[config.mk]
export PLATFORM = asap7
export DESIGN_NAME = kanade_pipe_ctrl
export DESIGN_NICKNAME = d
export VERILOG_FILES = /design/src/rtl/kanade_pipe_ctrl.sv
export SDC_FILE = /design/constraint.sdc
export NUM_CORES = 1
export LEC_CHECK = 0
export BUFFER_PORTS_ARGS = -buffer_cell BUFx3_ASAP7_75t_R
export CAP_MARGIN = 20
export CORE_MARGIN = 1.5
export CORE_UTILIZATION = 60
export CORNER = WC
export DETAILED_ROUTE_END_ITERATION = 7
export MAX_ROUTING_LAYER = M5
export PLACE_DENSITY = 0.88
export SYNTH_ARGS = -nofsm -noshare
export SYNTH_HDL_FRONTEND = slang
export SYNTH_SLANG_ARGS = --single-unit
[constraint.sdc]
# times in ps, capacitances in fF
create_clock -name clk -period 1937 [get_ports clk]
set_input_delay 290.55 -clock clk [delete_from_list [all_inputs] [get_ports clk]]
set_output_delay 290.55 -clock clk [all_outputs]
set_load 5 [all_outputs]
[src/rtl/kanade_pipe_ctrl.sv]
// kanade_pipe_ctrl: PC, stage-register, RAM-port and register-file enable sequencer for the KANADE32 pipeline.
// Latency: every control output is combinational from registered state plus same-cycle inputs; state moves on clk.
// Backpressure: RAW hazards and data-memory cycles hold fetch (pc_wren / stage_wren[0] low); redirect overrides both.
module kanade_pipe_ctrl #(
  parameter int STAGES         = 4,
  parameter int MODE           = 1,
  parameter int REDIRECT_STAGE = STAGES - 2,
  parameter int REG_AW         = 5,
  parameter int CNT_W          = 32
) (
  input  logic              clk,
  input  logic              reset_n,
  input  logic [REG_AW-1:0] dec_rs,
  input  logic [REG_AW-1:0] dec_rt,
  input  logic              dec_uses_rs,
  input  logic              dec_uses_rt,
  input  logic [REG_AW-1:0] dec_dst_reg,
  input  logic              dec_reg_write,
  input  logic              mem_access,
  input  logic              wb_reg_write,
  input  logic              redirect,
  output logic              pc_wren,
  output logic              pc_redirect,
  output logic [STAGES-1:0] stage_wren,
  output logic [STAGES-1:0] stage_valid,
  output logic              ram_addr_src,
  output logic              mem_stage_en,
  output logic              reg_wren,
  output logic              stall,
  output logic [CNT_W-1:0]  instret,
  output logic [CNT_W-1:0]  stall_cnt
);

  localparam int              PH_W    = $clog2(STAGES + 1);
  localparam logic [PH_W-1:0] PH_MEM  = PH_W'(STAGES - 1);
  localparam logic [PH_W-1:0] PH_LAST = PH_W'(STAGES);

  logic [STAGES-1:0] valid_q, valid_d;
  logic [REG_AW-1:0] dst_q [1:STAGES-1];
  logic [STAGES-1:1] wr_q;
  logic [PH_W-1:0]   phase_q, phase_d;
  logic [CNT_W-1:0]  instret_q, stall_cnt_q;
  logic              hit_rs, hit_rt;
  logic              hazard, memcyc, redir;
  logic              inc_instret, inc_stall;

  assign stage_valid = valid_q;
  assign instret     = instret_q;
  assign stall_cnt   = stall_cnt_q;

  // Scoreboard lookup: any live downstream writer of a stage-0 source, write-back stage included (no forwarding).
  always_comb begin
    hit_rs = 1'b0;
    hit_rt = 1'b0;
    for (int i = 1; i < STAGES; i++) begin
      if (valid_q[i] && wr_q[i]) begin
        if (dst_q[i] == dec_rs) hit_rs = 1'b1;
        if (dst_q[i] == dec_rt) hit_rt = 1'b1;
      end
    end
  end

  // Register 0 is hardwired, so it never creates a dependency.
  assign hazard = (MODE != 0) && valid_q[0] &&
                  ((dec_uses_rs && (dec_rs != '0) && hit_rs) ||
                   (dec_uses_rt && (dec_rt != '0) && hit_rt));
  assign memcyc = (MODE != 0) && valid_q[STAGES-2] && mem_access;
  assign redir  = (MODE != 0) && valid_q[REDIRECT_STAGE] && redirect;

  // Output decode and next-state: sequential phase walk, or pipelined redirect > hazard > memcyc > fetch.
  always_comb begin
    pc_wren      = 1'b0;
    pc_redirect  = 1'b0;
    stage_wren   = '0;
    ram_addr_src = 1'b0;
    mem_stage_en = 1'b0;
    reg_wren     = 1'b0;
    stall        = 1'b0;
    valid_d      = valid_q;
    phase_d      = phase_q;
    inc_instret  = 1'b0;
    inc_stall    = 1'b0;
    if (MODE == 0) begin
      if (phase_q == PH_LAST) begin
        pc_wren     = 1'b1;
        pc_redirect = redirect;
        reg_wren    = wb_reg_write;
        inc_instret = 1'b1;
        valid_d     = '0;
        phase_d     = '0;
      end else begin
        stage_wren = {{(STAGES-1){1'b0}}, 1'b1} << phase_q;
        valid_d    = valid_q | stage_wren;
        phase_d    = phase_q + PH_W'(1);
        if (phase_q == PH_MEM) begin
          ram_addr_src = 1'b1;
          mem_stage_en = 1'b1;
        end
      end
    end else begin
      stage_wren                = '1;
      valid_d[STAGES-1:1]       = valid_q[STAGES-2:0];
      ram_addr_src              = memcyc;
      mem_stage_en              = memcyc;
      reg_wren                  = valid_q[STAGES-1] && wb_reg_write;
      inc_instret               = valid_q[STAGES-1];
      if (redir) begin
        // Wrong-path work up to the resolving stage is squashed, including this cycle's fetch.
        pc_wren       = 1'b1;
        pc_redirect   = 1'b1;
        stage_wren[0] = !memcyc;
        for (int i = 0; i <= REDIRECT_STAGE; i++) valid_d[i] = 1'b0;
      end else if (hazard) begin
        stall         = 1'b1;
        stage_wren[0] = 1'b0;
        valid_d[0]    = valid_q[0];
        valid_d[1]    = 1'b0;
        inc_stall     = 1'b1;
      end else if (memcyc) begin
        // The single RAM port serves data this cycle, so nothing is fetched.
        stage_wren[0] = 1'b0;
        valid_d[0]    = 1'b0;
        inc_stall     = 1'b1;
      end else begin
        pc_wren       = 1'b1;
        stage_wren[0] = 1'b1;
        valid_d[0]    = 1'b1;
      end
    end
  end

  // State register: valid bits, phase, counters and the destination scoreboard that shifts with the stages.
  always_ff @(posedge clk or negedge reset_n) begin
    if (!reset_n) begin
      valid_q     <= '0;
      phase_q     <= '0;
      instret_q   <= '0;
      stall_cnt_q <= '0;
      wr_q        <= '0;
      for (int i = 1; i < STAGES; i++) dst_q[i] <= '0;
    end else begin
      valid_q  <= valid_d;
      phase_q  <= phase_d;
      if (inc_instret) instret_q   <= instret_q + CNT_W'(1);
      if (inc_stall)   stall_cnt_q <= stall_cnt_q + CNT_W'(1);
      dst_q[1] <= dec_dst_reg;
      wr_q[1]  <= dec_reg_write;
      for (int i = 2; i < STAGES; i++) begin
        dst_q[i] <= dst_q[i-1];
        wr_q[i]  <= wr_q[i-1];
      end
    end
  end

endmodule

-- Word level (Yosys, flattened, before mapping)
Cells that the tools add are included.
- $add $sub $neg: 2
- reductions and logical operators: 15
- muxes and demuxes: 26
- equality and inequality tests: 7
- operators by type and width (kind ; number):
    adder 32 x 1 -> 32 bit, second input constant ; 2
    equality test 5 bit ; 6
    2-to-1 mux 1 bit ; 25
    logical AND 1 bit ; 11
    nonzero test 5 bit ; 2
    2-to-1 mux 2 bit ; 1
    inequality test 2 x 1 -> 1 bit, second input constant ; 1
    zero test 1 bit ; 1
    logical OR 1 bit ; 1
- bits in registers: 86

-- Depth between registers and ports, before layout
Gate-level depths: netlist of run 1.
- word-level depth: 12
- gate-level depth with buffers: 9

-- Worst setup path after synthesis of run 1
No wires, ideal clock.
- path kind: input-to-output
- start: in dec_rs[4]
- end: out pc_wren
- stages on the path: 7
- setup slack: 992.8 ps
- data arrival time: 653.7 ps
- cell sequence: XNOR2x2 OR4x1 OR4x1 AO21x1 OA211x2 BUFx2 BUFx2
- longest elaborated chain between the ends: 12
- ends and longest elaborated chain (item ; RTL line ; RTL):
    from (decl) ; 13 ; input logic [REG_AW-1:0] dec_rs,
    equality test 5 bit ; 57 ; if (dst_q[i] == dec_rs) hit_rs = 1'b1;
    2-to-1 mux 1 bit ; 57 ;
    2-to-1 mux 1 bit ; 56 ; if (valid_q[i] && wr_q[i]) begin
    2-to-1 mux 1 bit ; 57 ;
    2-to-1 mux 1 bit ; 56 ;
    2-to-1 mux 1 bit ; 57 ;
    2-to-1 mux 1 bit ; 56 ;
    logical AND 1 bit (*) ; 65 ; ((dec_uses_rs && (dec_rs != '0) && hit_rs) ||
    logical OR 1 bit (*) ; 65 ;
    logical AND 1 bit (*) ; 64 ; assign hazard = (MODE != 0) && valid_q[0] &&
    2-to-1 mux 1 bit (*) ; 113 ; end else if (hazard) begin
    2-to-1 mux 1 bit (*) ; 107 ; if (redir) begin
    to (decl) ; 22 ; output logic pc_wren,
Every way passes the cells marked *; elsewhere a longest branch is shown, timed or not.

-- Final worst setup path of run 1
- start: in dec_rs[3]
- end: out pc_wren
The elaborated chain is that of the path after synthesis.

==> load_flow_metrics.sql, run 1 <==
INSERT INTO impl_metrics (metric_group, metric, value, unit) VALUES
('global_routing', 'vias_in_the_first_global_route', '3994', ''),
('floorplanning', 'placementRows', '37', ''),
('global_routing', 'gr-total-overflow', '0', ''),
('yosys', 'yosysSeqAreaShare', '52.2', '%'),
('routing', 'drt_iter0_drc', '80', ''),
('sta', 'post-route-worst-setup-slack', '909', 'ps'),
('sta', 'finalCritPeriodShare', '53.1', '%'),
('sta', 'worst_slew_margin_rel', '22.3', '%'),
('floorplanning', 'core', '101', 'sq um'),
('clock_network', 'number_of_buffers_inserted_during_clock_tree_synthesis', '9', ''),
('critical_path', 'endpoint_kind', 'output pin', ''),
('yosys', 'dominantRegCellSynth', 'DFFASRHQNx1_ASAP7_75t_R', ''),
('critical_path', 'rr_worst_depth', '7', ''),
('final_layout', 'drive_above_1_share', '36.9', '%'),
('yosys', 'postSynthAreaPerCell', '0.159', 'sq um'),
('global_routing', 'grt_first_pass_wirelength', '1910', 'microns'),
('final_layout', 'fillers', '470', ''),
('sta', 'worstMarginPinSlew', '249', 'ps'),
('clock_network', 'tritoncts_clock_tree', 'done', ''),
('floorplanning', 'dieWidth', '13.2', 'microns'),
('floorplanning', 'start_util', '61.5', '%'),
('power', 'ir_worst_vdd', '0.753', 'mV'),
('clock_network', 'max-clock-path-buffers', '2', ''),
('sta', 'drv_slew', '0', ''),
('routing', 'first_pass_iters', '4', ''),
('routing', 'route.antenna.remaining_nets', '0', ''),
('clock_network', 'root_buffer', 'BUFx2_ASAP7_75t_R', ''),
('yosys', 'synth_async_sr_flop_share', '100', '%'),
('yosys', 'synthesized_cell_area', '62.4', 'sq um'),
('yosys', 'yosys_register_bits', '86', ''),
('clock_network', 'clk_pin_slew', '61', 'ps'),
('final_layout', 'mostFrequentLayoutCell', 'BUFx3_ASAP7_75t_R', ''),
('clock_network', 'cts_max_level', '3', ''),
('clock_network', 'postCtsSetupBuffers', '0', ''),
('routing', 'number_of_design_rule_violations_left_after_detail_routing', '0', ''),
('power', 'power_density', '1280', 'nW/um^2'),
('yosys', 'synth_cell_type_count', '23', ''),
('clock_network', 'clock-sinks', '86', ''),
('critical_path', 'critPathRequiredTime', '1646', 'ps'),
('critical_path', 'path_class', 'input pin to output pin', ''),
('min_path', 'min-delay-path-class', 'register to register', ''),
('clock_network', 'cts_resized', '0', ''),
('clock_network', 'ctsHoldBuffers', '0', ''),
('yosys', 'ys.warnings.count', '1', ''),
('global_routing', 'grt_max_degree', '50', ''),
('min_path', 'hold-path-cell-count', '1', ''),
('final_layout', 'n_antenna_cell', '0', ''),
('routing', 'wl', '1160', 'microns'),
('global_routing', 'track_usage', '10.8', '%'),
('job', 'cap_viol_max_count', '0', ''),
('floorplanning', 'die_y', '13.2', 'microns'),
('critical_path', 'cp.arrival', '738', 'ps'),
('sta', 'hold_viol', '0', ''),
('final_layout', 'nets', '600', ''),
('sta', 'finClkSkew', '11.4', 'ps'),
('critical_path', 'worstPathMaxFanout', '33', ''),
('place', 'place.detailed.instances', '640', ''),
('clock_network', 'clock_latency', '102', 'ps'),
('power', 'power.leakage', '865', 'nW'),
('power', 'post-layout-total-power', '0.0997', 'mW'),
('routing', 'vias_per_cell', '6.23', ''),
('sta', 'grt_setup_unrepaired', 'false', ''),
('outcome', 'status', 'finished clean', ''),
('sta', 'setup_violations', '0', ''),
('final_layout', 'layout-area-overhead-vs-synth', '24.4', '%'),
('floorplanning', 'floorplan.die_area', '174', 'sq um'),
('routing', 'vias', '4086', ''),
('floorplanning', 'i_o_pin_count', '101', ''),
('place', 'place.port_buffers', '97', ''),
('sta', 'timing.setup.tns', '0', 'ps'),
('critical_path', 'timing.critical_path.from_type', 'input pin', ''),
('routing', 'wl_per_cell', '1.76', 'microns'),
('final_layout', 'layout_common_cells', 'BUFx3_ASAP7_75t_R, TIEHIx1_ASAP7_75t_R, DFFASRHQNx1_ASAP7_75t_R, INVx1_ASAP7_75t_R, XNOR2x2_ASAP7_75t_R', ''),
('place', 'hpwlAfterDp', '936', 'microns'),
('yosys', 'synthesis.instances', '392', ''),
('place', 'finalWeightedCongestion', '0.583', ''),
('sta', 'fmax', '0.972', 'GHz'),
('sta', 'layout_min_cycle_time', '1028', 'ps'),
('final_layout', 'final_cell_count_no_fill', '656', ''),
('place', 'dp_slack', '913', 'ps');
-- power breakdown --
group / total (mW) / internal, mW / switching (mW)
clock network: 0.0224 / 0.00923 / 0.0132
registers: 0.0406 / 0.0352 / 0.00524
logic: 0.0366 / 0.0158 / 0.0201
-- worst paths after layout --
kind	startpoint	end	slack (ps)
max in group asynchronous	reset_n	instret[19]	1512
hold / removal	wr_q[1]	wr_q[2]	80
setup / recovery	dec_rs[3]	pc_wren	909
min in group asynchronous	reset_n	stall_cnt[23]	204
hold reg to reg	wr_q[1]	wr_q[2]	80
setup reg to reg	stage_valid[3]	instret[31]	1251
-- synth_stat cells (2+ instances only) --
cell type | number | share of area (%)
AND2x2_ASAP7_75t_R | 20 | 2.8
AND4x1_ASAP7_75t_R | 2 | 0.33
AND5x1_ASAP7_75t_R | 2 | 0.37
AO21x1_ASAP7_75t_R | 6 | 0.84
AOI22x1_ASAP7_75t_R | 4 | 0.93
BUFx2_ASAP7_75t_R | 12 | 1.4
DFFASRHQNx1_ASAP7_75t_R | 86 | 52
INVx1_ASAP7_75t_R | 85 | 6.0
NAND2x1_ASAP7_75t_R | 5 | 0.70
NOR2x1_ASAP7_75t_R | 3 | 0.42
OAI21x1_ASAP7_75t_R | 15 | 2.8
OR2x2_ASAP7_75t_R | 7 | 0.98
OR3x1_ASAP7_75t_R | 31 | 4.3
OR4x1_ASAP7_75t_R | 22 | 3.6
OR5x1_ASAP7_75t_R | 14 | 2.6
XNOR2x1_ASAP7_75t_R | 2 | 0.56
XNOR2x2_ASAP7_75t_R | 55 | 14
XOR2x2_ASAP7_75t_R | 16 | 4.1
-- through the flow --
stage	hold slack, ps	utilization, %	cell area [sq um]
4_1_cts	78.2	76.5	77.6
5_1_grt	82.8	76.5	77.6
3_5_place_dp	80.0	75.0	76.1
6_report	79.6	76.5	77.6
2_1_floorplan	75.5	-	66.3
3_3_place_gp	78.6	75.0	76.1
-- registers in the layout (all words and copies together) (netlist names) --
signal and count:
dst_q 15, instret 32, stage_valid 4, stall_cnt 32
wr_q 3
-- cells by family (layout without fill, tap and decap cells) --
kind of cell              count (synthesis)  count (layout)  share of synthesized area, %
AOI/OAI and AO/OA                        28              28                          5.21
xor gates and xnor gates                 73              73                          18.8
other                                     1              89                        0.0701
DFF                                      86              86                          52.2
and+or+nand+nor                         107             107                          16.3
buffers and inverters                    97             199                          7.36
-- critical path, stage by stage --
cell,delay [ps]
BUFx3_ASAP7_75t_R,27
XNOR2x2_ASAP7_75t_R,56
OR4x1_ASAP7_75t_R,58
OR4x1_ASAP7_75t_R,64
AO21x1_ASAP7_75t_R,43
OA211x2_ASAP7_75t_R,123
BUFx3_ASAP7_75t_R,68
-- final cells by class --
type | instances | area [sq um] | share of cell area (%)
sequential | 86 | 32.6 | 42.0
multi-input combinational | 208 | 25.2 | 32.4
timing repair buffer | 98 | 8.57 | 11.0
tie | 89 | 3.89 | 5.02
inverter | 85 | 3.72 | 4.79
tap | 74 | 2.16 | 2.78
clock buffer | 14 | 1.36 | 1.75
clock inverter | 2 | 0.160 | 0.207
-- routing by layer --
layer  global-route usage (%)  routed length [microns]
M7                          -                        0
M6                          -                        0
M5                       3.27                       57
M4                       2.37                       88
M3                       17.9                      620
M2                       16.6                      389
Power figures use the tool's default switching activity.
==> run 2, diff against run 1 <==
- CORE_UTILIZATION: 60 -> 50
- PLACE_DENSITY: 0.88 -> 0.79
- clock period: 1937 -> 900 ps (I/O delays scaled with it)
==> run 2 against run 1 <==
Effect of this change:
- via count fell by 1.2%
- cell count up 0.91%
- power rose by 120%
- combinational power up 110%
- critical path depth decreased by 1
- cell area is 0.79% higher
- sequential share of layout area fell by 0.33 points
- clock skew decreased by 4.9 ps
- clock-buffer cell count is 1 higher
- clock power grew to 2.6 times the previous value
- non-clock buffer count unchanged
- setup slack got worse by 790 ps
- critical path type is now register to output pin
==> load_flow_metrics.sql, run 2 (synthesis results as in run 1) <==
INSERT INTO impl_metrics (metric_group, metric, value, unit) VALUES
('sta', 'grt_setup_unrepaired', 'false', ''),
('routing', 'first_pass_iters', '4', ''),
('power', 'power.leakage', '876', 'nW'),
('clock_network', 'clock_latency', '93', 'ps'),
('place', 'dp_slack', '183', 'ps'),
('final_layout', 'layout-area-overhead-vs-synth', '25.4', '%'),
('final_layout', 'n_antenna_cell', '0', ''),
('critical_path', 'slowest_cell_on_the_critical_path', 'OA211x2_ASAP7_75t_R', ''),
('sta', 'layout_min_cycle_time', '777', 'ps'),
('routing', 'm4_wirelength', '90', 'microns'),
('place', 'place.detailed.instances', '646', ''),
('outcome', 'status', 'finished clean', ''),
('critical_path', 'critical_path.reg2reg.startpoint', 'stage_valid[3]', ''),
('floorplanning', 'dieWidth', '14.2', 'microns'),
('clock_network', 'cts_max_level', '3', ''),
('sta', 'post-route-worst-setup-slack', '123', 'ps'),
('sta', 'worstMarginPinSlew', '219', 'ps'),
('clock_network', 'number_of_buffers_inserted_during_clock_tree_synthesis', '9', ''),
('final_layout', 'nets', '600', ''),
('critical_path', 'critical-path-top-cell-by-count', 'OR4x1_ASAP7_75t_R', ''),
('critical_path', 'critical_path.startpoint', 'dst_q[8]', ''),
('routing', 'drt_iter0_drc', '48', ''),
('final_layout', 'mostFrequentLayoutCell', 'BUFx3_ASAP7_75t_R', ''),
('global_routing', 'vias_in_the_first_global_route', '3863', ''),
('sta', 'drv_slew', '0', ''),
('routing', 'wl', '1150', 'microns'),
('final_layout', 'fillers', '620', ''),
('global_routing', 'track_usage', '9.30', '%'),
('sta', 'timing.setup.tns', '0', 'ps'),
('floorplanning', 'core', '120', 'sq um'),
('sta', 'finalCritPeriodShare', '86.3', '%'),
('clock_network', 'cts_resized', '0', ''),
('routing', 'vias', '4039', ''),
('sta', 'hold_viol', '0', ''),
('sta', 'setup_violations', '0', ''),
('critical_path', 'endpoint_kind', 'output pin', ''),
('sta', 'finClkSkew', '6.55', 'ps'),
('global_routing', 'grt_first_pass_wirelength', '1830', 'microns'),
('job', 'cap_viol_max_count', '0', ''),
('critical_path', 'critPathRequiredTime', '765', 'ps'),
('critical_path', 'path_class', 'register to output pin', ''),
('clock_network', 'postCtsSetupBuffers', '0', ''),
('clock_network', 'max-clock-path-buffers', '2', ''),
('clock_network', 'tritoncts_clock_tree', 'done', ''),
('routing', 'number_of_design_rule_violations_left_after_detail_routing', '0', ''),
('routing', 'wl_per_cell', '1.74', 'microns'),
('clock_network', 'root_buffer', 'BUFx4_ASAP7_75t_R', ''),
('routing', 'vias_per_cell', '6.10', ''),
('routing', 'detail_route.wirelength.m2', '442', 'microns'),
('clock_network', 'clk_pin_slew', '35', 'ps'),
('clock_network', 'ctsHoldBuffers', '0', ''),
('min_path', 'hold_path_startpoint', 'dec_dst_reg[1]', ''),
('floorplanning', 'placementRows', '40', ''),
('sta', 'fmax', '1.29', 'GHz'),
('floorplanning', 'start_util', '51.9', '%'),
('global_routing', 'grt_max_degree', '54', ''),
('critical_path', 'worstPathMaxFanout', '33', ''),
('floorplanning', 'floorplan.die_area', '201', 'sq um'),
('final_layout', 'drive_above_1_share', '36.9', '%'),
('routing', 'm3_length', '537', 'microns'),
('final_layout', 'final_cell_count_no_fill', '662', ''),
('floorplanning', 'die_y', '14.2', 'microns'),
('place', 'finalWeightedCongestion', '0.580', ''),
('place', 'hpwlAfterDp', '906', 'microns'),
('power', 'power_density', '2860', 'nW/um^2'),
('clock_network', 'clock-sinks', '86', ''),
('critical_path', 'path_cells', 'XNOR2x2, OR4x1, OR4x1, AO21x1, OA211x2, BUFx3', ''),
('floorplanning', 'i_o_pin_count', '101', ''),
('final_layout', 'layout_common_cells', 'BUFx3_ASAP7_75t_R, TIEHIx1_ASAP7_75t_R, DFFASRHQNx1_ASAP7_75t_R, INVx1_ASAP7_75t_R, XNOR2x2_ASAP7_75t_R', ''),
('routing', 'route.antenna.remaining_nets', '0', ''),
('critical_path', 'slowest_delay', '121', 'ps'),
('critical_path', 'timing.critical_path.from_type', 'register', ''),
('place', 'place.port_buffers', '97', ''),
('min_path', 'min-delay-path-class', 'input pin to register', ''),
('global_routing', 'gr-total-overflow', '0', ''),
('sta', 'worst_slew_margin_rel', '31.4', '%'),
('critical_path', 'cp.arrival', '642', 'ps'),
('power', 'ir_worst_vdd', '2.45', 'mV');
-- run 2: worst paths after layout --
check / to / slack [ps] / cells past startpoint
hold reg to reg: wr_q[3] / 77 / 1
hold / removal: dst_q[11] / 36 / 1
setup reg to reg: instret[31] / 223 / 7
setup / recovery: pc_wren / 123 / 6
max in group asynchronous: stall_cnt[12] / 612 / 2
min in group asynchronous: instret[27] / 72 / 1
-- run 2: report_power, final --
part           total [mW]  leakage, nW  switching [mW]  internal, mW
Combinational      0.0779          659          0.0433        0.0340
Clock              0.0587         34.8          0.0280        0.0306
Sequential         0.0872          182          0.0110        0.0760
-- run 2: area by class of cell --
cell class                      instances  area, sq um  area share [%]
Timing Repair Buffer                   98         8.57            11.0
Inverter                               85         3.72            4.75
Tie cell                               89         3.89            4.98
Tap cell                               80         2.33            2.98
Clock buffer                           15         1.88            2.40
Clock inverter                          1       0.0729          0.0932
Multi-Input combinational cell        208         25.2            32.2
Sequential cell                        86         32.6            41.7
-- run 2: critical path: cells and delay by family (launching register included) --
| family | cells | cell delay [ps] |
|---|---|---|
| and+or+nand+nor | 2 | 121 |
| DFF | 1 | 112 |
| AOI/OAI and AO/OA | 2 | 164 |
| buffers and inverters | 1 | 70 |
| xor gates and xnor gates | 1 | 65 |
-- run 2: routing by layer --
| metal | share of wire [%] | up-vias | global-route usage [%] |
|---|---|---|---|
| M1 | - | 1523 | - |
| M2 | 38 | 2203 | 15.4 |
| M3 | 47 | 236 | 13.4 |
| M4 | 7.8 | 77 | 2.56 |
| M5 | 6.9 | 0 | 3.90 |
| M6 | 0 | 0 | - |
| M7 | 0 | - | - |
-- run 2: stage by stage --
| stage | total power [mW] | utilization [%] | hold WS, ps | instance area, sq um |
|---|---|---|---|---|
| 2_1_floorplan | 0.143 | - | 75.5 | 66.3 |
| 3_3_place_gp | 0.167 | 63.5 | 78.5 | 76.3 |
| 3_5_place_dp | 0.168 | 63.5 | 79.8 | 76.3 |
| 4_1_cts | 0.226 | 65.1 | 30.8 | 78.2 |
| 5_1_grt | 0.232 | 65.1 | 24.4 | 78.2 |
| 6_report | 0.224 | 65.1 | 35.8 | 78.2 |
==> run 3, diff against run 2 <==
- CORE_UTILIZATION: 50 -> 60
- PLACE_DENSITY: 0.79 -> 0.88
- clock period: 900 -> 910 ps (I/O delays scaled with it)
==> run 3 against run 2 <==
Effect of this change:
- register-to-register slack is essentially flat
- core utilization increased by 11 points
- non-clock buffer count stayed put
- combinational power down 1%
- global-route usage grew 1.3 points
- die area is 13% lower
- clock-buffer cell count decreased by 5
- critical path depth unchanged
- first-iteration DRC count grew 83%
- sequential share of layout area rose by 0.39 points
==> load_flow_metrics.sql, run 3 (synthesis results as in run 1) <==
INSERT INTO impl_metrics (metric_group, metric, value, unit) VALUES
('outcome', 'status', 'finished clean', ''),
('clock_network', 'cts_resized', '0', ''),
('critical_path', 'critPathRequiredTime', '774', 'ps'),
('clock_network', 'cts_max_level', '3', ''),
('sta', 'hold_viol', '0', ''),
('final_layout', 'layout_common_cells', 'BUFx3_ASAP7_75t_R, TIEHIx1_ASAP7_75t_R, DFFASRHQNx1_ASAP7_75t_R, INVx1_ASAP7_75t_R, XNOR2x2_ASAP7_75t_R', ''),
('clock_network', 'ctsHoldBuffers', '0', ''),
('floorplanning', 'i_o_pin_count', '101', ''),
('power', 'power.clock.fraction', '21.8', '%'),
('critical_path', 'crit_path_capture', 'pc_wren', ''),
('critical_path', 'destination_of_the_worst_register_to_register_timing_path', 'instret[31]', ''),
('sta', 'worstMarginPinSlew', '209', 'ps'),
('sta', 'setup_violations', '0', ''),
('critical_path', 'critical-path-top-cell-by-count', 'OR4x1_ASAP7_75t_R', ''),
('sta', 'finalCritPeriodShare', '86.8', '%'),
('final_layout', 'final_util', '76.4', '%'),
('routing', 'first_pass_iters', '2', ''),
('critical_path', 'path_class', 'register to output pin', ''),
('critical_path', 'cp.arrival', '653', 'ps'),
('final_layout', 'mostFrequentLayoutCell', 'BUFx3_ASAP7_75t_R', ''),
('min_path', 'min-delay-path-class', 'input pin to register', ''),
('final_layout', 'fillers', '498', ''),
('clock_network', 'number_of_buffers_inserted_during_clock_tree_synthesis', '9', ''),
('place', 'place.port_buffers', '97', ''),
('routing', 'm4_wirelength', '102', 'microns'),
('power', 'switching_power_total', '0.0848', 'mW'),
('floorplanning', 'dieWidth', '13.2', 'microns'),
('final_layout', 'multi_input_gate_area', '25.2', 'sq um'),
('routing', 'vias', '4056', ''),
('clock_network', 'clk_pin_slew', '65', 'ps'),
('global_routing', 'grt_max_degree', '56', ''),
('routing', 'route.antenna.remaining_nets', '0', ''),
('final_layout', 'sequential_cell_area', '32.6', 'sq um'),
('power', 'cellInternalPower', '0.123', 'mW'),
('sta', 'finClkSkew', '10.2', 'ps'),
('critical_path', 'endpoint_kind', 'output pin', ''),
('critical_path', 'critical_path.startpoint', 'dst_q[9]', ''),
('floorplanning', 'start_util', '61.5', '%'),
('clock_network', 'clock_latency', '102', 'ps'),
('critical_path', 'rrSetupSlack', '223', 'ps'),
('place', 'finalWeightedCongestion', '0.564', ''),
('routing', 'wl', '1160', 'microns'),
('critical_path', 'timing.critical_path.from_type', 'register', ''),
('critical_path', 'critical-path-top-delay-family', 'compound AO/OA/AOI/OAI gates', ''),
('floorplanning', 'floorplan.die_area', '174', 'sq um'),
('floorplanning', 'placementRows', '37', ''),
('global_routing', 'vias_in_the_first_global_route', '4003', ''),
('critical_path', 'worstPathMaxFanout', '33', ''),
('sta', 'fmax', '1.27', 'GHz'),
('routing', 'top_layer', 'M5', ''),
('clock_network', 'root_buffer', 'BUFx2_ASAP7_75t_R', ''),
('power', 'power_density', '2690', 'nW/um^2'),
('critical_path', 'slowest_cell_on_the_critical_path', 'OA211x2_ASAP7_75t_R', ''),
('clock_network', 'clock-sinks', '86', ''),
('floorplanning', 'core', '101', 'sq um'),
('routing', 'detail_route.wirelength.m2', '395', 'microns'),
('routing', 'drt_iter0_drc', '88', ''),
('global_routing', 'track_usage', '10.6', '%'),
('power', 'sw_frac_of_total', '40.6', '%'),
('sta', 'grt_setup_unrepaired', 'false', ''),
('final_layout', 'final_cell_count_no_fill', '656', ''),
('critical_path', 'path_cells', 'XNOR2x2, OR4x1, OR4x1, AO21x1, OA211x2, BUFx3', ''),
('power', 'power.leakage', '863', 'nW'),
('global_routing', 'grt_first_pass_wirelength', '1890', 'microns'),
('power', 'power.share.combinational', '36.9', '%'),
('final_layout', 'layout-area-overhead-vs-synth', '24.2', '%'),
('critical_path', 'crit_buf_inv', '1', ''),
('critical_path', 'rr_worst_depth', '7', ''),
('routing', 'vias_per_cell', '6.18', ''),
('clock_network', 'tritoncts_clock_tree', 'done', ''),
('place', 'hpwlAfterDp', '925', 'microns'),
('critical_path', 'slowest_delay', '124', 'ps'),
('final_layout', 'nets', '600', ''),
('final_layout', 'drive_above_1_share', '36.9', '%'),
('floorplanning', 'die_y', '13.2', 'microns'),
('sta', 'timing.setup.tns', '0', 'ps'),
('power', 'ir_worst_vdd', '1.46', 'mV'),
('place', 'place.detailed.instances', '640', ''),
('critical_path', 'worstSetupPathDepth', '6', ''),
('global_routing', 'gr-total-overflow', '0', ''),
('sta', 'whs', '21.2', 'ps'),
('power', 'power.share.sequential', '41.3', '%'),
('sta', 'drv_slew', '0', ''),
('clock_network', 'max-clock-path-buffers', '2', ''),
('clock_network', 'postCtsSetupBuffers', '0', ''),
('final_layout', 'n_antenna_cell', '0', ''),
('routing', 'number_of_design_rule_violations_left_after_detail_routing', '0', ''),
('sta', 'worst_slew_margin_rel', '34.6', '%'),
('sta', 'layout_min_cycle_time', '790', 'ps'),
('routing', 'wl_per_cell', '1.76', 'microns'),
('critical_path', 'critical_path.reg2reg.startpoint', 'stage_valid[3]', ''),
('routing', 'm3_length', '597', 'microns'),
('job', 'cap_viol_max_count', '0', '');
-- run 3: cell count changes in the layout (fill, tap and decap cells not counted) --
| cell | before | now |
|---|---|---|
| BUFx10_ASAP7_75t_R | 4 | 1 |
| BUFx4_ASAP7_75t_R | 10 | 1 |
| INVx6_ASAP7_75t_R | 0 | 2 |
| INVx3_ASAP7_75t_R | 1 | 3 |
| BUFx2_ASAP7_75t_R | 3 | 10 |
| INVx4_ASAP7_75t_R | 0 | 1 |
-- run 3: worst min-delay path by stage --
stage                               from         to  slack (ps)  depth (start not counted)
after floorplan                  wr_q[1]    wr_q[2]          75                          1
after global placement           wr_q[1]    wr_q[2]          78                          1
after detailed placement         wr_q[1]    wr_q[2]          79                          1
after CTS                 dec_dst_reg[4]  dst_q[14]          18                          1
after global routing      dec_dst_reg[0]  dst_q[10]           9                          1
final                     dec_dst_reg[4]  dst_q[14]          21                          1
-- run 3: worst register-to-register path: cells and delay by family, from the launching register on --
family / cells / stage delay, ps
simple gates: 6 / 507
xor+xnor: 1 / 21
flops: 1 / 131
-- run 3: power by group through the flow --
stage	clock [mW]	sequential [mW]	combinational, mW
global route	0.0490	0.0873	0.0802
detailed placement	0	0.0882	0.0771
global placement	0	0.0879	0.0765
floorplan	0	0.0861	0.0554
finish	0.0455	0.0863	0.0771
CTS	0.0462	0.0861	0.0773
-- run 3: area by class of cell --
class / instances / area share, %
tie cells: 89 / 5.02
inverters: 85 / 4.80
flip-flops and latches: 86 / 42.1
clock inverters: 6 / 0.696
well taps: 74 / 2.78
clock buffers: 10 / 1.11
multi-input cells: 208 / 32.5
repair buffers: 98 / 11.1
-- run 3: routing by layer --
metal | track usage (%) | up-vias
M1 | - | 1523
M2 | 16.7 | 2194
M3 | 17.3 | 270
M4 | 2.42 | 69
M5 | 3.34 | 0
M6 | - | 0
M7 | - | -
-- run 3: stage by stage --
| step | power (mW) | instance area (sq um) | setup WS [ps] |
|---|---|---|---|
| floorplan | 0.142 | 66.3 | 266 |
| global placement | 0.164 | 76.1 | 197 |
| detailed placement | 0.165 | 76.1 | 192 |
| CTS | 0.210 | 77.5 | 125 |
| global route | 0.217 | 77.5 | 102 |
| finish | 0.209 | 77.5 | 120 |
